[src/rtl/pwm_shift_sequencer.sv]
// rtl/pwm_shift_sequencer.sv - serial PWM sequencer for an external shift register with output latch
module pwm_shift_sequencer #(
   parameter int CHANNELS = 8,
   parameter int CNT_W    = 8,
   parameter int PERIOD   = 100
) (
   input  logic                        clk,
   input  logic                        reset,
   input  logic                        en,
   input  logic                        cfg_valid,
   output logic                        cfg_ready,
   input  logic [$clog2(CHANNELS)-1:0] cfg_chan,
   input  logic [CNT_W-1:0]            cfg_duty,
   input  logic                        cfg_commit,
   output logic                        sr_data,
   output logic                        sr_clk,
   output logic                        sr_latch,
   output logic                        period_done,
   output logic                        busy
);

   localparam int IDX_W = $clog2(CHANNELS);
   localparam logic [IDX_W-1:0] IDX_TOP  = IDX_W'(CHANNELS - 1);
   localparam logic [CNT_W-1:0] CNT_LAST = CNT_W'(PERIOD - 1);

   typedef enum logic [1:0] {IDLE, SETUP, SHIFT_HI, LATCH} state_t;

   state_t           state;
   logic [CNT_W-1:0] counter;
   logic [IDX_W-1:0] idx;
   logic [CNT_W-1:0] shadow [CHANNELS];
   logic [CNT_W-1:0] active [CHANNELS];
   logic             commit_pending;

   logic             cfg_accept;
   logic             wrap;
   logic [CNT_W-1:0] cnt_next;
   logic [CNT_W-1:0] top_duty_next;
   logic [CNT_W-1:0] idle_top_duty;
   logic [CNT_W-1:0] next_idx_duty;

   // Duties the first SETUP of the coming step will see, including a transfer landing on the same edge
   always_comb begin
      cfg_accept    = cfg_valid & ~commit_pending;
      wrap          = (counter == CNT_LAST);
      cnt_next      = wrap ? '0 : counter + 1'b1;
      top_duty_next = (wrap && commit_pending) ? shadow[IDX_TOP] : active[IDX_TOP];
      idle_top_duty = commit_pending ? shadow[IDX_TOP] : active[IDX_TOP];
      next_idx_duty = active[idx - 1'b1];
   end

   assign cfg_ready = ~commit_pending;

   always_ff @(posedge clk) begin
      if (reset) begin
         state          <= IDLE;
         counter        <= '0;
         idx            <= IDX_TOP;
         commit_pending <= 1'b0;
         sr_data        <= 1'b0;
         sr_clk         <= 1'b0;
         sr_latch       <= 1'b0;
         period_done    <= 1'b0;
         busy           <= 1'b0;
         for (int i = 0; i < CHANNELS; i++) begin
            shadow[i] <= '0;
            active[i] <= '0;
         end
      end else begin
         case (state)
            IDLE: begin
               if (commit_pending) begin
                  active         <= shadow;
                  commit_pending <= 1'b0;
               end
               if (en) begin
                  state   <= SETUP;
                  busy    <= 1'b1;
                  sr_data <= (counter < idle_top_duty);
               end
            end
            SETUP: begin
               state  <= SHIFT_HI;
               sr_clk <= 1'b1;
            end
            SHIFT_HI: begin
               sr_clk <= 1'b0;
               if (idx == '0) begin
                  state       <= LATCH;
                  sr_latch    <= 1'b1;
                  sr_data     <= 1'b0;
                  idx         <= IDX_TOP;
                  period_done <= wrap;
               end else begin
                  state   <= SETUP;
                  idx     <= idx - 1'b1;
                  sr_data <= (counter < next_idx_duty);
               end
            end
            LATCH: begin
               sr_latch    <= 1'b0;
               period_done <= 1'b0;
               counter     <= cnt_next;
               if (wrap && commit_pending) begin
                  active         <= shadow;
                  commit_pending <= 1'b0;
               end
               if (en) begin
                  state   <= SETUP;
                  sr_data <= (cnt_next < top_duty_next);
               end else begin
                  state <= IDLE;
                  busy  <= 1'b0;
               end
            end
            default: state <= IDLE;
         endcase

         // Accept only happens with nothing pending, so it never races the transfer clear above
         if (cfg_accept) begin
            if (int'(cfg_chan) < CHANNELS) shadow[cfg_chan] <= cfg_duty;
            if (cfg_commit) commit_pending <= 1'b1;
         end
      end
   end

endmodule

[config.mk]
export PLATFORM = ihp-sg13g2
export DESIGN_NAME = pwm_shift_sequencer
export DESIGN_NICKNAME = d
export VERILOG_FILES = /design/src/rtl/pwm_shift_sequencer.sv
export SDC_FILE = /design/constraint.sdc
export NUM_CORES = 1
export LEC_CHECK = 0
export BUFFER_PORTS_ARGS = -buffer_cell sg13g2_buf_2
export CAP_MARGIN = 20
export CORE_MARGIN = 20
export CORE_UTILIZATION = 35
export DETAILED_ROUTE_END_ITERATION = 8
export PLACE_DENSITY = 0.59
export SYNTH_ARGS = -nofsm -noshare
export SYNTH_HDL_FRONTEND = slang
export SYNTH_SLANG_ARGS = --single-unit
[constraint.sdc]
create_clock -name clk -period 1.7 [get_ports clk]
set_input_delay 0.17 -clock clk [delete_from_list [all_inputs] [get_ports clk]]
set_output_delay 0.17 -clock clk [all_outputs]
set_load 0.02 [all_outputs]
==> summary.md, run 1 <==
| Metric | Value |
|---|---|
| Final Setup Violations | `0` |
| Commonest non-fill, non-tap cell in the layout | `nand2_1` |
| Required time of the critical path | `1950 ps` |
| Max Cap Viol | `0` |
| CTS tree | `done` |
| Finished Cell Area | `17,000 sq um` |
| First-pass DRT Iterations | `4` |
| Area of the die | `57,000 sq um` |
| DRT antenna net count | `0` |
| Failing checks | `max-fanout violations` |
| Post-synthesis cell type count | `33` |
| Startpoint Class | `flip-flop` |
| Chip width | `239 microns` |
| Total Routed Length | `28,700 microns` |
| Pins over their slew limit | `0` |
| H-Tree Depth | `5` |
| Prevailing post-synth register cell | `dfrbpq_1` |
| Largest net degree at the start of global routing | `17` |
| Number of clock sinks | `147` |
| Max Clock Skew | `20.9 ps` |
| R2r startpoint | `counter[7]` |
| Cell Rows | `51` |
| Clock buffer count from CTS | `49` |
| Worst-path clk slew | `30 ps` |
| Fin crit period | `1670 ps` |
| Max-fanout violation count | `1` |
| CP endpoint kind | `flip-flop` |
| Synth top area share | `0.521` |
| Slew HR | `0.844` |
| Nets | `1,165` |
| DP HPWL | `22,000 microns` |
| First DRT Iteration DRCs | `232` |
| GRT Total Usage | `0.0678` |
| Worst-path fanout max | `4` |
| LEAKAGE | `1400 nW` |
| WP data arrival | `1920 ps` |
| HP Start | `cfg_commit` |
| Final Hold Vio Count | `0` |
| CTS Hold Bufs | `0` |
| Routed via count | `6,642` |
| Initial antenna violation count | `0` |
| I/O pin cnt | `22` |
| Post-DP Area | `15,400 sq um` |
| Largest cells by area after synthesis | `dfrbpq_1 (52%), nand2_1 (14%), a21oi_1 (11%)` |
| Starting density of the core | `0.362` |
| Syn Inst Count | `891` |
| Syn_area_per_cell | `15.5 sq um` |
| Min setup slack post-route | `26.9 ps` |
| Area delta synth->final | `23.1%` |
| Die height | `239 microns` |
| Clock root cell | `buf_8` |
| Worst slack at placement | `48.3 ps` |
| RSZ-0062 raised after global routing | `yes` |
| Vias in the first global route | `6,994` |
| Synth Warn # | `1` |
| Drt wl/cell | `24.8 microns` |
| Outcome | `finished with violations` |
| Tightest Hold Check Type | `primary input to flip-flop` |
| Core footprint | `38,200 sq um` |
| Final routed DRC violation total | `0` |
| Crit Path Category | `flip-flop to flip-flop` |
| Peak Freq | `0.598 GHz` |
| Clk Latency, worst-skew pair | `380 ps` |
| Via density | `5.73` |
| Post-cts sizing count | `0` |
| Port buffer count | `21` |
| Synth area leader | `dfrbpq_1` |
| CP startpoint | `counter[7]` |
| Setup repair bufs after CTS | `0` |
| Worst-margin pin slew | `390 ps` |
| First-pass GRT wire length | `45,300 microns` |
| FF+latch count, synth | `147` |
| Grt ovf | `0` |
| VDD IR-drop max | `0.0103 V` |
| Tap cells | `0` |
| PD cells | `539 nW/um^2` |
| Cell area after synthesis | `13,800 sq um` |
| Share of cells above drive strength 1 | `0.0888` |
| Share of the yosys chip area belonging to registers | `0.521` |
| Antenna diode instance count | `0` |
| Longest Clk Path Bufs | `3` |
| Final weighted congestion in routability-driven placement | `0.495` |
| Most frequent cells in the layout | `nand2_1 (270), a21oi_1 (168), tiehi (147), dfrbpq_1 (144), buf_1 (93)` |
| Final Cycle Share | `0.984` |
==> where the power goes <==
group	switching (W)	internal (W)	total (W)
registers	0.0000232	0.00474	0.00476
clock network	0.00126	0.00281	0.00407
logic	0.000233	0.000109	0.000342
total	0.00152	0.00766	0.00918
==> layout make-up <==
cell class,instances,area [sq um]
Fill cell,2347,21200
Sequential cell,147,7210
Clock buffer,49,1500
Clock inverter,13,70.8
Inverter,15,81.6
Multi-Input combinational cell,655,5970
Tie cell,147,1070
Timing Repair Buffer,134,1130
==> state kept, by name (all words and copies together) (netlist names) <==
register,count
sr_latch,1
active,64
idx,3
sr_data,1
counter,8
sr_clk,1
state,2
shadow,64
commit_pending,1
period_done,1
busy,1
==> cells by family after synthesis <==
family	synth area share
xor gates and xnor gates	0.00630
AOI/OAI and AO/OA	0.142
other	0.000525
and+or+nand+nor	0.242
muxes	0.0392
buffers and inverters	0.0496
DFF	0.521
==> Yosys cell counts, drive strengths merged, types with 10 or more instances <==
master and n:
nand2 271, nand2b 18, a21oi 171, nand3 10
nor3 20, dfrbpq 147, inv 15, and2 10
buf 73, nor4 12, mux2 13, o21ai 24
nor2 40
==> final timing paths <==
check,cells after the start,end,slack [ps]
worst max-delay path,9,sr_data,30
worst min-delay path,3,commit_pending,40
worst min register to register,2,sr_latch,290
worst max register to register,9,sr_data,30
==> per-layer routing <==
layer / track usage / wire [microns]
Metal2: 0.157 / 14500
Metal3: 0.118 / 13700
Metal4: 0.000683 / 546
Metal5: 0 / 0
==> metrics by stage <==
| step | util | setup TNS, ps | hold WS (ps) | power [W] | cells |
|---|---|---|---|---|---|
| 2_1_floorplan | - | 0 | 273 | 0.00501 | 1037 |
| 3_3_place_gp | 0.403 | 0 | 278 | 0.00513 | 1098 |
| 3_5_place_dp | 0.403 | 0 | 286 | 0.00514 | 1098 |
| 4_1_cts | 0.445 | 0 | 12.7 | 0.00920 | 1160 |
| 5_1_grt | 0.446 | -103 | 24.7 | 0.00942 | 1160 |
| 6_report | 0.446 | 0 | 43.7 | 0.00918 | 1160 |
==> critical path, stage by stage (launching register included) <==
cell and delay [ps]:
dfrbpq_1 190, or4_1 260, nor3_2 180, mux2_2 250
a22oi_1 120, a21oi_1 60, nor3_1 120, or3_1 120
nand4_1 90, or4_1 160
(Power assumes the default switching activity.)
==> run 2: changes to the inputs <==
CORE_ASPECT_RATIO = 0.6   (was unset)
==> summary.md, run 2 (synthesis results as in run 1) <==
| Metric | Value |
|---|---|
| Outcome | `finished with violations` |
| Failing checks | `max-fanout violations` |
| Pins over their slew limit | `0` |
| Tightest Hold Check Type | `primary input to flip-flop` |
| Total Routed Length | `30,900 microns` |
| Port buffer count | `21` |
| Final core utilization | `0.440` |
| Max Clock Skew | `11.6 ps` |
| Peak Freq | `0.601 GHz` |
| Final Cycle Share | `0.979` |
| DP HPWL | `24,100 microns` |
| First DRT Iteration DRCs | `294` |
| Area of the die | `57,500 sq um` |
| Drt wl/cell | `26.6 microns` |
| VDD IR-drop max | `0.0208 V` |
| Startpoint Class | `flip-flop` |
| Setup TNS | `0 ps` |
| Worst-path fanout max | `4` |
| CP endpoint kind | `flip-flop` |
| Routed via count | `6,705` |
| Max incr delay on CP | `280 ps` |
| Slew HR | `0.862` |
| Largest regs | `active (64), shadow (64), counter (8)` |
| Clk Latency, worst-skew pair | `380 ps` |
| GRT Total Usage | `0.0731` |
| Vias in the first global route | `7,120` |
| I/O pin cnt | `22` |
| GR Metal2 Demand/Resource | `0.153` |
| CTS tree | `done` |
| WP data arrival | `1920 ps` |
| Finished Cell Area | `17,000 sq um` |
| Cell Rows | `40` |
| Grt ovf | `0` |
| DRT antenna net count | `0` |
| Max Cap Viol | `0` |
| Clock buffer count from CTS | `49` |
| Clock root cell | `buf_8` |
| Power Total | `0.00917 W` |
| Share of cells above drive strength 1 | `0.0878` |
| Worst-path clk slew | `30 ps` |
| Longest Clk Path Bufs | `3` |
| Antenna diode instance count | `0` |
| Number of clock sinks | `147` |
| Tap cells | `0` |
| PD cells | `538 nW/um^2` |
| Max-fanout violation count | `1` |
| First-pass GRT wire length | `48,200 microns` |
| Die height | `194 microns` |
| Register-to-Register Path Depth | `9` |
| Required time of the critical path | `1960 ps` |
| Core footprint | `38,800 sq um` |
| LEAKAGE | `1420 nW` |
| Crit-path cells | `or4_1 -> nor3_2 -> mux2_2 -> a21oi_1 -> o21ai_1 -> nor3_2 -> or3_1 -> nand4_1 -> or4_1` |
| Slowest CP cell | `or4_1` |
| Hold Crit Depth | `3` |
| Nets | `1,167` |
| Final routed DRC violation total | `0` |
| First-pass DRT Iterations | `5` |
| Final Instance Count excl. Fillers | `1,162` |
| Final weighted congestion in routability-driven placement | `0.482` |
| Dpl cells | `1,096` |
| Initial antenna violation count | `0` |
| Most frequent cells in the layout | `nand2_1 (270), a21oi_1 (168), tiehi (147), dfrbpq_1 (145), buf_1 (95)` |
| Starting density of the core | `0.357` |
| Post-DP Area | `15,400 sq um` |
| CP bufs+invs | `0` |
| Crit Path Category | `flip-flop to flip-flop` |
| Metal3 usage | `0.139` |
| Crit path depth | `9` |
| Crit path max-delay family | `simple AND/OR/NAND/NOR gates` |
| Area delta synth->final | `23.2%` |
| RSZ-0062 raised after global routing | `yes` |
| Fin crit period | `1660 ps` |
| Final Hold Vio Count | `0` |
| H-Tree Depth | `5` |
| Worst-margin pin slew | `346 ps` |
| GR Util Metal4 | `0.000849` |
| Via density | `5.77` |
| GR peak layer | `Metal2` |
| Commonest non-fill, non-tap cell in the layout | `nand2_1` |
| Chip width | `297 microns` |
| Largest net degree at the start of global routing | `17` |
| Fillcell total | `2,410` |
| Final Setup Violations | `0` |
==> run 2: changes by cell type in the layout (fill, tap and decap cells not counted), sizes merged <==
cell,previous run,this run
dlygate4sd3,0,1
buf,183,184
==> run 2: path summary, 6_finish.rpt <==
| check | end | from | slack (ps) |
|---|---|---|---|
| min | commit_pending | cfg_commit | 30 |
| max | sr_data | counter[4] | 40 |
| max reg2reg | sr_data | counter[4] | 40 |
| min reg2reg | active[53] | shadow[53] | 290 |
==> run 2: what timing repair did <==
item,in CTS,in global routing
endpoints found under the setup margin,1,15
pin swaps,0,8
endpoints found under the hold margin,2,0
setup buffers,0,3
gates resized for setup,1,12
hold buffers,1,0
==> run 2: worst min-delay path, delay by kind of cell <==
kind | cells | cell delay [ps]
and+or+nand+nor | 1 | 50
buffers and inverters | 1 | 60
AOI/OAI and AO/OA | 1 | 80
==> run 2: final cells by class <==
cell class / count / area [sq um] / area share
clock buffer: 49 / 1500 / 0.0883
inverter: 15 / 81.6 / 0.00479
timing repair buffer: 136 / 1140 / 0.0668
multi-input combinational: 655 / 5970 / 0.351
clock inverter: 13 / 70.8 / 0.00415
sequential: 147 / 7200 / 0.423
tie: 147 / 1070 / 0.0626
==> run 2: per-layer routing <==
layer / wire length (microns) / part of all wire / up-vias
Metal1: - / - / 3513
Metal2: 13600 / 0.44 / 3052
Metal3: 16500 / 0.53 / 140
Metal4: 775 / 0.025 / 0
Metal5: 0 / 0 / -
==> run 2: through the flow <==
stage / hold WS [ps] / setup slack [ps]
global placement: 280 / 20.0
global route: 35.7 / -41.6
CTS: 18.0 / 11.6
floorplan: 273 / 67.8
detailed placement: 288 / -23.5
finish: 31.1 / 35.5
==> run 2: report_power, final <==
part           internal, W  total (W)  switching (W)
combinational     0.000109   0.000346       0.000238
sequential         0.00474    0.00476      0.0000227
clock              0.00281    0.00407        0.00125
total              0.00766    0.00917        0.00151
